File: config.mk
export PLATFORM = ihp-sg13g2
export DESIGN_NAME = serial_run_detect
export DESIGN_NICKNAME = d
export VERILOG_FILES = /design/src/rtl/serial_run_detect.sv
export SDC_FILE = /design/constraint.sdc
export NUM_CORES = 1
export LEC_CHECK = 0
export ABC_CLOCK_PERIOD_IN_PS = 1200
export BUFFER_PORTS_ARGS = -buffer_cell sg13g2_buf_2
export CAP_MARGIN = 20
export CORE_AREA = 24 24 87 90
export CTS_CLUSTER_DIAMETER = 120
export CTS_CLUSTER_SIZE = 4
export DETAILED_ROUTE_END_ITERATION = 10
export DIE_AREA = 0 0 111 114
export GPL_ROUTABILITY_DRIVEN = 0
export PLACE_DENSITY = 0.63
export SETUP_SLACK_MARGIN = 0.15
export SLEW_MARGIN = 20
export SYNTH_ARGS = -nofsm -noshare
export SYNTH_HDL_FRONTEND = slang
export SYNTH_SLANG_ARGS = --single-unit
File: constraint.sdc
create_clock -name clk -period 1.2 [get_ports clk]
set_input_delay 0.12 -clock clk [delete_from_list [all_inputs] [get_ports clk]]
set_output_delay 0.12 -clock clk [all_outputs]
set_load 0.02 [all_outputs]
File: src/rtl/serial_run_detect.sv
// serial_run_detect: run-length detector on a single-bit serial stream.
// Asserts ostream while the current run of matching samples is at least
// RUN_LEN long. Match modes: 00 = runs of 1s, 01 = runs of 0s,
// 10 = runs of either value, 11 = same as 00.
// Optional build macro SERIAL_RUN_STATS_EN adds end_pulse/last_run_len,
// which report the length of each detected run when it terminates.
module serial_run_detect #(
   parameter int RUN_LEN = 4,
   parameter int CNT_W   = 3,
   parameter int TOT_W   = 8
) (
   input  logic             clk,
   input  logic             rst,
   input  logic             istream,
   input  logic             ivalid,
   input  logic [1:0]       mode,
   output logic             ostream,
   output logic             det_pulse,
   output logic [CNT_W-1:0] run_len,
   output logic             run_bit,
   output logic [TOT_W-1:0] run_total
`ifdef SERIAL_RUN_STATS_EN
   ,
   output logic             end_pulse,
   output logic [CNT_W-1:0] last_run_len
`endif
);

   typedef enum logic [1:0] {
      MODE_ONES   = 2'b00,
      MODE_ZEROS  = 2'b01,
      MODE_EITHER = 2'b10
   } mode_e;

   localparam logic [CNT_W-1:0] LEN_MAX = '1;
   localparam logic [TOT_W-1:0] TOT_MAX = '1;
   localparam logic [CNT_W-1:0] RUN_THR = CNT_W'(RUN_LEN);

   // A RUN_LEN outside 1..2^CNT_W-1 could never be reached (or is always met).
   generate
      if (RUN_LEN < 1 || RUN_LEN > (2 ** CNT_W) - 1) begin : g_bad_run_len
         initial $error("serial_run_detect: RUN_LEN=%0d outside 1..%0d",
                        RUN_LEN, (2 ** CNT_W) - 1);
      end
   endgenerate

   mode_e            mode_n;
   mode_e            mode_q;
   logic             match;
   logic [CNT_W-1:0] len_inc;
   logic [CNT_W-1:0] len_n;
   logic             bit_n;
   logic             os_n;
   logic             det_n;
   logic [TOT_W-1:0] total_n;
`ifdef SERIAL_RUN_STATS_EN
   logic             end_n;
`endif

   // Fold the reserved encoding onto "runs of 1s" so 00 <-> 11 is not a mode change.
   always_comb begin
      unique case (mode)
         2'b01:   mode_n = MODE_ZEROS;
         2'b10:   mode_n = MODE_EITHER;
         default: mode_n = MODE_ONES;
      endcase
   end

   // Next-state for the run tracker: mode change clears, valid sample advances, else hold.
   always_comb begin
      // NOTE: every variable gets a default before any branch so no latch is inferred.
      len_inc = (run_len == LEN_MAX) ? run_len : run_len + CNT_W'(1);
      match   = 1'b0;
      len_n   = run_len;
      bit_n   = run_bit;
      os_n    = ostream;
      total_n = run_total;
      if (mode_n != mode_q) begin
         // The sample arriving with a mode change is discarded.
         len_n = '0;
         os_n  = 1'b0;
      end else if (ivalid) begin
         if (mode_q == MODE_EITHER) begin
            // An empty run adopts the incoming bit; a different bit starts a fresh run of 1.
            match = (run_len == '0) || (istream == run_bit);
            bit_n = istream;
            len_n = match ? len_inc : CNT_W'(1);
            os_n  = match && (len_inc >= RUN_THR);
         end else begin
            match = (istream == (mode_q == MODE_ONES));
            len_n = match ? len_inc : '0;
            os_n  = match && (len_inc >= RUN_THR);
         end
      end
      // Rising edge of ostream is a detection; it can only happen on a valid sample.
      det_n = os_n & ~ostream;
      if (det_n && run_total != TOT_MAX) begin
         total_n = run_total + TOT_W'(1);
      end
`ifdef SERIAL_RUN_STATS_EN
      end_n = ostream & ~os_n;
`endif
   end

   // State and output registers; synchronous reset has priority over everything.
   always_ff @(posedge clk) begin
      if (rst) begin
         mode_q       <= MODE_ONES;
         ostream      <= 1'b0;
         det_pulse    <= 1'b0;
         run_len      <= '0;
         run_bit      <= 1'b0;
         run_total    <= '0;
`ifdef SERIAL_RUN_STATS_EN
         end_pulse    <= 1'b0;
         last_run_len <= '0;
`endif
      end else begin
         // NOTE: non-blocking assignments so every register samples pre-edge values.
         mode_q       <= mode_n;
         ostream      <= os_n;
         det_pulse    <= det_n;
         run_len      <= len_n;
         run_bit      <= bit_n;
         run_total    <= total_n;
`ifdef SERIAL_RUN_STATS_EN
         end_pulse    <= end_n;
         if (end_n) begin
            last_run_len <= run_len;
         end
`endif
      end
   end

endmodule

# ---- Word level (Yosys, flattened, before mapping)
# Index checks and enable logic that the tools add are counted.
dict set report totals {
  ff_bits 16
  romBits 0
  mem_bits_rw 0
  out_inout_bits 14
  latch_bits 0
  elab_cells 36
  mem_count 0
}
dict set report op_classes {
  muxes 8
  div_mod_pow 0
  n_addsub 2
  eq_ne 8
  shifts 0
  mul 0
  reduce_logical 8
  bitwise 3
  n_lt_le_gt_ge 1
}
# operator n
set ops {}
lappend ops {{two-way mux 3 bit} 4}
lappend ops {{adder 8 x 1 -> 8 bit (second input constant)} 1}
lappend ops {{!= test 8 bit (second input constant)} 1}
lappend ops {{== test 2 bit (second input constant)} 2}
lappend ops {{one-hot mux 2 bit (2 select lines)} 1}
lappend ops {{adder 3 x 1 -> 3 bit (second input constant)} 1}
lappend ops {{== test 3 bit (second input constant)} 1}
lappend ops {{>= comparator 3 bit (second input constant)} 1}
lappend ops {{logical AND 1 bit} 3}
lappend ops {{logical NOT 3 bit} 1}
lappend ops {{two-way mux 1 bit} 3}
lappend ops {{AND reduction 3 bit} 1}
lappend ops {{== test 1 bit} 2}
lappend ops {{== test 2 x 1 -> 1 bit (second input constant)} 1}
lappend ops {{logical NOT 2 bit} 1}
lappend ops {{!= test 2 bit} 1}
lappend ops {{inverter 1 bit} 2}
lappend ops {{OR reduction 2 bit} 1}
lappend ops {{bitwise AND 1 bit} 1}
lappend ops {{logical OR 1 bit} 1}

# ---- Depth between registers and ports, before layout
# Gate-level depths: netlist of run 1.
dict set report logic_depth {
  ltp_word 9
  ltp_mapped 6
  depth_no_buf 5
}

# ---- Least setup slack after synthesis of run 1
# No wires, ideal clock.
dict set report synth_path {
  path_kind {reg-to-reg}
  start {reg run_bit}
  end {reg run_total[6]}
  required_ps 1074
  setup_slack_ps 28
  path_buffers 1
  period_less_slack_ps 1172
  t_arrival_ps 1046
  stages_incl_launch_ff 7
  path_cell_list {dfrbpq_1 > nand2b_1 > a21o_1 > a221oi_1 > buf_2 > a21oi_1 > nor3_2}
}
dict set report synth_via {
  elab_chain_len 8
}
# item line_no
set synth_rtl {}
lappend synth_rtl {{start: declaration} 20} ;# output logic run_bit,
lappend synth_rtl {{start signal: assignment} 124} ;# run_bit <= bit_n;
lappend synth_rtl {{== test 1 bit} 85} ;# match = (run_len == '0) || (istream == run_bit);
lappend synth_rtl {{logical OR 1 bit} 85}
lappend synth_rtl {{logical AND 1 bit} 88} ;# os_n = match && (len_inc >= RUN_THR);
lappend synth_rtl {{two-way mux 1 bit} 83} ;# if (mode_q == MODE_EITHER) begin
lappend synth_rtl {{two-way mux 1 bit} 82} ;# end else if (ivalid) begin
lappend synth_rtl {{two-way mux 1 bit} 78} ;# if (mode_n != mode_q) begin
lappend synth_rtl {{bitwise AND 1 bit} 96} ;# det_n = os_n & ~ostream;
lappend synth_rtl {{logical AND 1 bit} 97} ;# if (det_n && run_total != TOT_MAX) begin
lappend synth_rtl {{end signal: assignment} 125} ;# run_total <= total_n;
lappend synth_rtl {{end: declaration} 21} ;# output logic [TOT_W-1:0] run_total
# Every way passes these cells.
# A chain may end at the register's enable or synchronous reset.

# ---- Final worst setup path of run 1
dict set report layout_path {
  start {reg mode_q[1]}
  end {reg run_total[7]}
}
dict set report layout_via {
  elab_chain_len 8
  word_cells_on_any_way 10
  classes_between {eq/ne: 3; mux: 3; bitwise: 1; reduce/logical: 3}
}
# item line_no
set layout_rtl {}
lappend layout_rtl {{start: declaration} 48} ;# mode_e mode_q;
lappend layout_rtl {{start signal: assignment} 120} ;# mode_q <= mode_n;
lappend layout_rtl {{logical NOT 2 bit} 90} ;# match = (istream == (mode_q == MODE_ONES));
lappend layout_rtl {{== test 1 bit} 90}
lappend layout_rtl {{logical AND 1 bit} 92} ;# os_n = match && (len_inc >= RUN_THR);
lappend layout_rtl {{two-way mux 1 bit} 83}
lappend layout_rtl {{two-way mux 1 bit} 82}
lappend layout_rtl {{two-way mux 1 bit (*)} 78}
lappend layout_rtl {{bitwise AND 1 bit (*)} 96}
lappend layout_rtl {{logical AND 1 bit (*)} 97}
# Every way passes the cells marked *; elsewhere a longest branch is shown, timed or not.

==> out/results.ini, run 1 <==
[floorplanning]
rows = 16
die_area_sq_um = 12700
ios = 20
tap_cells = 0
dieWidth_um = 111
coreArea_sq_um = 3800
die_height_um = 114
initial_core_util = 0.424

[worst_hold_path]
worstHoldStart = mode[1]
hp-class = in -> reg

[clock_network]
insertion_delay_ns = 0.19
cts_made_buffers = 5
clkSinkCount = 16
htreeDepth = 2
cts_tree = done
cts.root.buffer_cell = buf_2
cts-hold-fix-buffers = 0
clock_path_buffers = 2
clk_pin_slew_ns = 0.05

[synthesis]
syn_inst = 103
synth_cell_types = 24
synth.avg_cell_area_sq_um = 15.6
ys_seq_elements = 16
ys_seq_area_frac = 0.487
ys_warn_count = 1
netlist_area_sq_um = 1610

[placed_design]
dp_cells = 142
place_area_sq_um = 1940
hpwlAfterDp_um = 2570
port_buffers = 19

[layout]
fillerInstances = 226
syn2layout_area_growth_pct = 33.6
final_area_sq_um = 2150
layout-drive-gt1-share = 0.250
antennaDiodeCount = 0
fin_nets = 166
layoutNonFillerInstCount = 160

[timing]
slew_headroom = 0.902
worstMarginPinSlew_ns = 0.245
timing.fmax_ghz = 0.871
fin_crit_ns = 1.15
drv_fanout = 0
rsz0062_at_grt = true
period_share = 0.957
drv_slew = 0
skew_ns = 0.00725
setup_violations = 0
hold_viol = 0

[detailed_routing]
wl_per_cell_um = 21.5
drcViolationCount = 0
via_count = 899
wl_um = 3430
viasPerCell = 5.62
antenna_left = 0
firstDrtPassIters = 4
first_iter_violations = 66

[worst_setup_path]
r2r-end = run_total[7]$_SDFFE_PP0P_
slowest_delay_ns = 0.21
critPathBufInv = 2
r2r_start = mode_q[1]$_SDFF_PP0_
cp_top_family = compound AO/OA/AOI/OAI gates
worstPathCellList = nor2b_2, a22oi_1, a221oi_1, buf_4, buf_8, nand3_1, a21oi_2
crit_slowest_cell = dfrbpq_2
crit_end = run_total[7]$_SDFFE_PP0P_
cp.depth = 7
r2r_setup_slack_ns = 0.05
path_max_fanout = 6
crit_type = reg -> reg
worstPathRequired_ns = 1.27
critPathArrivalTime_ns = 1.22
reg2regPathDepth = 7
cp-start-kind = flop
end_kind = flop
crit_start = mode_q[1]$_SDFF_PP0_

[global_routing]
gr-total-overflow = 0
grt_pass1_vias = 818
antenna_found_initial = 0
track_usage = 0.0394
grt_max_degree = 8
grt_pass1_wl_um = 5220

[outcome]
status = finished, final reports clean

[power]
leakage_uw = 0.111
power_density_nw_per_um2 = 471
vdd_drop_max_mv = 3.37
power_uw = 1010

[job]
cap_violations = 0

==> per-stage QoR <==
stage	worst slack, ns	setup TNS, ns	hold WS (ns)	utilization
6_report	0.0514	0	0.113	0.566
3_5_place_dp	-0.00543	-0.00543	0.283	0.510
3_3_place_gp	0.0300	0	0.281	0.510
2_1_floorplan	0.0793	0	0.219	-
5_1_grt	-0.00229	-0.00316	0.106	0.566
4_1_cts	0.0835	0	0.113	0.551
==> timing repair <==
item                                    4_1_cts  5_1_grt
endpoints found under the hold margin         0        0
pin swaps                                     9        6
setup buffers                                10        1
endpoints found under the setup margin        8        8
gates resized for setup                      10        4
==> registers in the layout (all words and copies together), names as in the netlist <==
name	flops
run_bit	1
mode_q	2
run_total	8
run_len	3
ostream	1
det_pulse	1
==> tightest hold or removal path, stage by stage <==
cell	delay (ns)
buf_2	0.07
nand2b_1	0.05
nor2_1	0.03
==> logic make-up after synthesis <==
kind of cell / synth area share
and+or+nand+nor: 0.284
AOI/OAI and AO/OA: 0.167
DFF: 0.487
buffers and inverters: 0.0473
muxes: 0.0113
other: 0.00450
==> placed cells by master (no fill, tap or decap) <==
cell	Yosys	final
nor2_1	8	8
a21oi_1	11	9
or2_1	2	2
buf_4	0	1
buf_2	1	24
buf_8	0	3
mux2_1	1	1
inv_2	0	1
nor3_1	3	3
nor2b_2	2	3
a21oi_2	0	2
nand2_1	5	5
nor3_2	1	1
nand2b_1	3	3
nand4_1	3	3
and2_1	1	1
nand3b_1	2	2
dfrbpq_2	0	4
a22oi_1	2	2
and4_1	3	3
inv_1	11	9
buf_1	1	16
nor2b_1	3	2
a21o_1	7	7
dfrbpq_1	16	12
nor4_1	1	1
a221oi_1	4	4
tiehi	1	16
nand3_1	11	11
inv_4	0	1
==> metal layers <==
metal | GRT usage | up-vias | routed length, um
Metal1 | - | 478 | -
Metal2 | 0.115 | 394 | 2030
Metal3 | 0.0497 | 27 | 1260
Metal4 | 0.00231 | 0 | 146
Metal5 | 0 | - | 0
==> layout make-up <==
type	instances	area, sq um	area share
Timing Repair Buffer	37	359	0.167
Multi-Input combinational cell	73	758	0.352
Clock buffer	7	59.9	0.0278
Tie cell	16	116	0.0540
Sequential cell	16	791	0.368
Inverter	11	67.1	0.0312
==> worst min path at each step <==
stage                           end  slack (ns)  depth (start not counted)
6_report       mode_q[1]$_SDFF_PP0_        0.11                          3
2_1_floorplan  mode_q[0]$_SDFF_PP0_        0.22                          2
3_3_place_gp   det_pulse$_SDFF_PP0_        0.28                          1
4_1_cts        mode_q[1]$_SDFF_PP0_        0.11                          3
3_5_place_dp   det_pulse$_SDFF_PP0_        0.28                          1
5_1_grt        run_bit$_SDFFE_PP0P_        0.11                          2
==> report_power, final <==
part | switching [uW] | internal [uW]
clock | 127 | 101
combinational | 35.4 | 22.7
sequential | 3.12 | 725
total | 166 | 848
==> synth_stat cells <==
master | number | area (sq um)
a21o_1 | 7 | 88.9
nand2b_1 | 3 | 27.2
a221oi_1 | 4 | 58.1
or2_1 | 2 | 18.1
nand3_1 | 11 | 99.8
tiehi | 1 | 7.26
inv_1 | 11 | 59.9
a22oi_1 | 2 | 21.7
buf_1 | 1 | 7.26
nor4_1 | 1 | 10.9
and4_1 | 3 | 43.5
nand3b_1 | 2 | 25.4
nor2b_1 | 3 | 27.2
nand4_1 | 3 | 32.7
and2_1 | 1 | 9.07
buf_2 | 1 | 9.07
nor3_2 | 1 | 16.3
nor3_1 | 3 | 27.2
a21oi_1 | 11 | 99.8
mux2_1 | 1 | 18.1
nor2b_2 | 2 | 25.4
dfrbpq_1 | 16 | 784
nor2_1 | 8 | 58.1
nand2_1 | 5 | 36.3
(Power assumes the default switching activity.)
==> inputs of run 2 (changes only) <==
CTS_BUF_LIST = sg13g2_buf_2   (was default)
==> run 2 against run 1 <==
Register-to-register slack barely moved. Largest cell class unchanged. Clock skew rose by 0.00085 ns. Sequential power barely moved. Highest routed layer unchanged. Critical path type unchanged. Cell area rose by 0.17%.
==> out/results.ini, run 2 (synthesized netlist as in run 1, its figures left out) <==
[outcome]
status = finished, final reports clean

[timing]
drv_slew = 0
hold_viol = 0
drv_fanout = 0
worstMarginPinSlew_ns = 0.246
period_share = 0.949
fin_crit_ns = 1.14
hold_slack_ns = 0.113
rsz0062_at_grt = true
skew_ns = 0.00809
slew_headroom = 0.902
setup_violations = 0
timing.fmax_ghz = 0.879

[layout]
syn2layout_area_growth_pct = 33.8
layout-drive-gt1-share = 0.263
final_cell_mix = buf_2, tiehi, buf_1, dfrbpq_1, nand3_1
layout_commonest_cell = buf_2
final-seq-area_sq_um = 791
fillerInstances = 224
top_regs = run_total (8), run_len (3), mode_q (2)
multi_input_area_sq_um = 758
fin_nets = 166
largest_register_ffs = 8
top_register = run_total
antennaDiodeCount = 0

[global_routing]
grt_max_degree = 8
grt_pass1_vias = 809
track_usage = 0.0392
grt_pass1_wl_um = 5200
antenna_found_initial = 0
gr-total-overflow = 0

[power]
leakage_uw = 0.112
vdd_drop_max_mv = 3.39
power_uw = 1030
power_density_nw_per_um2 = 478

[detailed_routing]
antenna_left = 0
wl_um = 3410
first_iter_violations = 80
wl_per_cell_um = 21.3
drcViolationCount = 0
firstDrtPassIters = 4
via_count = 892
viasPerCell = 5.58

[worst_setup_path]
cp-start-kind = flop
worstPathRequired_ns = 1.28
crit_slowest_cell = dfrbpq_2
slowest_delay_ns = 0.22
end_kind = flop
critPathArrivalTime_ns = 1.22
crit_type = reg -> reg
path_max_fanout = 6
worstPathCellList = nor2b_2, a22oi_1, a221oi_1, buf_4, buf_8, and4_1, nor3_2

[job]
cap_violations = 0

[clock_network]
cts.root.buffer_cell = buf_2
htreeDepth = 2
clock_path_buffers = 2
cts_made_buffers = 5
cts-hold-fix-buffers = 0
clk_pin_slew_ns = 0.06
cts_tree = done
clkSinkCount = 16
insertion_delay_ns = 0.19

[floorplanning]
dieWidth_um = 111
rows = 16
ios = 20
die_area_sq_um = 12700
coreArea_sq_um = 3800
initial_core_util = 0.424
die_height_um = 114
tap_cells = 0

[placed_design]
port_buffers = 19
hpwlAfterDp_um = 2570

[worst_hold_path]
hp-class = in -> reg

run 2: cell types whose count changed in the layout (fill, tap and decap cells not counted):
cell and delta:
buf_2 +2, buf_1 -2
run 2: cell type report:
cell class,count,share of cell area
inverters,11,0.0311
multi-input cells,73,0.352
tie cells,16,0.0539
flip-flops and latches,16,0.367
repair buffers,37,0.167
clock buffers,7,0.0295
run 2: timing repair:
action | 4_1_cts | 5_1_grt
setup buffers | 10 | 1
hold endpoints to repair | 0 | 0
gates resized for setup | 10 | 4
pin swaps | 9 | 6
endpoints found under the setup margin | 8 | 8
run 2: per-stage QoR:
stage               utilization  worst slack, ns  instances  area [sq um]  setup TNS, ns
floorplan                     -           0.0793        118          1730              0
global route              0.567         -0.00219        160          2160       -0.00282
global placement          0.510           0.0300        142          1940              0
detailed placement        0.510         -0.00543        142          1940       -0.00543
CTS                       0.552           0.0842        159          2100              0
finish                    0.567           0.0618        160          2160              0
run 2: power breakdown:
part	internal, uW	switching (uW)	total (uW)
logic	22.8	35.6	58.4
clock network	114	129	244
registers	724	3.15	728
run 2: metal layers:
metal / wire, um / GRT usage / vias to the layer above
Metal1: - / - / 480
Metal2: 2010 / 0.115 / 377
Metal3: 1250 / 0.0492 / 35
Metal4: 152 / 0.00231 / 0
Metal5: 0 / 0 / -
run 2: final timing paths:
check,startpoint,slack (ns),depth (start not counted),to
max,mode_q[1]$_SDFF_PP0_,0.06,7,run_total[6]$_SDFFE_PP0P_
min,mode[1],0.11,3,mode_q[1]$_SDFF_PP0_
max reg2reg,mode_q[1]$_SDFF_PP0_,0.06,7,run_total[6]$_SDFFE_PP0P_
min reg2reg,ostream$_SDFF_PP0_,0.31,1,det_pulse$_SDFF_PP0_
run 2: critical path, delay by kind of cell, from the launching register on:
family	cells	cell delay [ns]
simple gates	3	0.32
compound gates	2	0.26
buf+inv	2	0.24
flops	1	0.22
==> inputs of run 3 (changes only) <==
==> constraint.sdc (replaced) <==
create_clock -name clk -period 1.2 [get_ports clk]
set_input_delay 0.06 -clock clk [delete_from_list [all_inputs] [get_ports clk]]
set_output_delay 0.06 -clock clk [all_outputs]
set_load 0.02 [all_outputs]
==> run 3 against run 2 <==
Non-clock buffer count decreased by 2. Core utilization decreased by 0.33 points. Die area unchanged. Cell area fell by 0.59%. Critical endpoint is now run_len[1]$_SDFFE_PP0P_. Hold slack worse by 0.064 ns. Critical path type unchanged. First-iteration DRC count decreased by 40%. Clock power decreased by 3%.
==> out/results.ini, run 3 (synthesized netlist as in run 1, its figures left out) <==
[global_routing]
grt_pass1_vias = 888
track_usage = 0.0371
gr-total-overflow = 0
antenna_found_initial = 0
grt_max_degree = 9
grt_pass1_wl_um = 5110

[power]
power_uw = 1030
leakage_uw = 0.114
vdd_drop_max_mv = 7.26
power_density_nw_per_um2 = 479

[worst_setup_path]
worstPathCellList = nor2b_2, a22oi_1, buf_1, buf_1, buf_1, buf_1, a21o_2, buf_1, nor3_2
reg2regPathDepth = 9
r2r-end = run_len[1]$_SDFFE_PP0P_
slowest_delay_ns = 0.22
end_kind = flop
r2r_start = mode_q[1]$_SDFF_PP0_
path_max_fanout = 5
cpMostUsedCell = buf_1
crit_type = reg -> reg
crit_slowest_cell = dfrbpq_2
cp-start-kind = flop
worstPathRequired_ns = 1.26
critPathArrivalTime_ns = 1.23
r2r_setup_slack_ns = 0.03

[clock_network]
insertion_delay_ns = 0.19
cts.root.buffer_cell = buf_2
htreeDepth = 2
clk_pin_slew_ns = 0.06
cts_tree = done
cts-hold-fix-buffers = 0
clock_path_buffers = 2
cts_made_buffers = 5
clkSinkCount = 16

[outcome]
status = finished, final reports clean

[floorplanning]
rows = 16
die_area_sq_um = 12700
die_height_um = 114
tap_cells = 0
initial_core_util = 0.424
ios = 20
dieWidth_um = 111
coreArea_sq_um = 3800

[timing]
fin_crit_ns = 1.17
hold_viol = 0
setup_tns_ns = 0
finalWorstSetupSlack_ns = 0.0308
drv_fanout = 0
setup_violations = 0
drv_slew = 0
rsz0062_at_grt = true
slew_headroom = 0.912
skew_ns = 0.0103
timing.fmax_ghz = 0.855
worstMarginPinSlew_ns = 0.220
period_share = 0.974

[detailed_routing]
antenna_left = 0
drcViolationCount = 0
via_count = 904
wl_per_cell_um = 20.8
firstDrtPassIters = 4
wl_um = 3280
viasPerCell = 5.72
first_iter_violations = 48

[layout]
largest_register_ffs = 8
antennaDiodeCount = 0
top_register = run_total
layout-drive-gt1-share = 0.285
syn2layout_area_growth_pct = 33.0
final_area_sq_um = 2140
final_cell_mix = buf_2, tiehi, buf_1
fin_nets = 164
top_regs = run_total (8), run_len (3), mode_q (2)
layoutNonFillerInstCount = 158
layout_commonest_cell = buf_2

[placed_design]
hpwlAfterDp_um = 2370
dp_slack_ns = 0.0219
place_area_sq_um = 1920
port_buffers = 19
dp_cells = 140

[worst_hold_path]
hp-class = in -> reg
worstHoldStart = rst
holdPathStages = 2
hold_end = run_total[0]$_SDFFE_PP0P_

[job]
cap_violations = 0

[run 3: cell count changes in the layout (fill, tap and decap cells not counted), moves of 2 or more]
cell / before / now
inv_1: 9 / 11
a21oi_2: 2 / 4
nor3_2: 1 / 3
a21oi_1: 9 / 7
nor3_1: 3 / 1
[run 3: final cells by class]
type                    instances  area (sq um)
inverters                      11          59.9
clock buffers                   7          63.5
tie cells                      16           116
repair buffers                 35           323
flip-flops and latches         16           793
multi-input cells              73           787
fillers                       214          1660
[run 3: power by group]
group	internal (uW)	total, uW	switching [uW]
clock	114	237	123
sequential	725	728	2.59
combinational	24.1	62.5	38.4
total	863	1030	164
[run 3: worst max-delay path by stage]
stage	end	startpoint	slack, ns	depth (start not counted)
after global routing	run_total[7]$_SDFFE_PP0P_	mode_q[1]$_SDFF_PP0_	-0.06	7
final	run_len[1]$_SDFFE_PP0P_	mode_q[1]$_SDFF_PP0_	0.03	9
after floorplan	run_total[0]$_SDFFE_PP0P_	run_bit$_SDFFE_PP0P_	0.08	6
after CTS	run_total[1]$_SDFFE_PP0P_	run_bit$_SDFFE_PP0P_	0.08	7
after detailed placement	run_total[1]$_SDFFE_PP0P_	mode_q[1]$_SDFF_PP0_	0.02	7
after global placement	run_total[1]$_SDFFE_PP0P_	mode_q[1]$_SDFF_PP0_	0.05	7
[run 3: critical path, delay by kind of cell (launching register included)]
kind,cells,cell delay (ns)
AND/OR/NAND/NOR,2,0.19
AO/OA/AOI/OAI,2,0.27
buffers and inverters,5,0.38
flip-flops,1,0.22
[run 3: per-stage QoR]
stage / hold WS [ns] / util
2_1_floorplan: 0.159 / -
3_3_place_gp: 0.252 / 0.506
3_5_place_dp: 0.251 / 0.506
4_1_cts: 0.0364 / 0.543
5_1_grt: 0.0324 / 0.563
6_report: 0.0483 / 0.563
[run 3: routing by layer]
| metal | wire length, um | track usage | up-vias |
|---|---|---|---|
| Metal2 | 1840 | 0.0976 | 399 |
| Metal1 | - | - | 470 |
| Metal4 | 151 | 0 | 5 |
| Metal3 | 1260 | 0.0563 | 30 |
| Metal5 | 32 | 0 | - |
[run 3: timing repair]
item | CTS | global route
gates resized for setup | 4 | 10
pin swaps | 6 | 10
setup buffers | 8 | 3
gates cloned | 0 | 0
setup endpoints to repair | 8 | 13
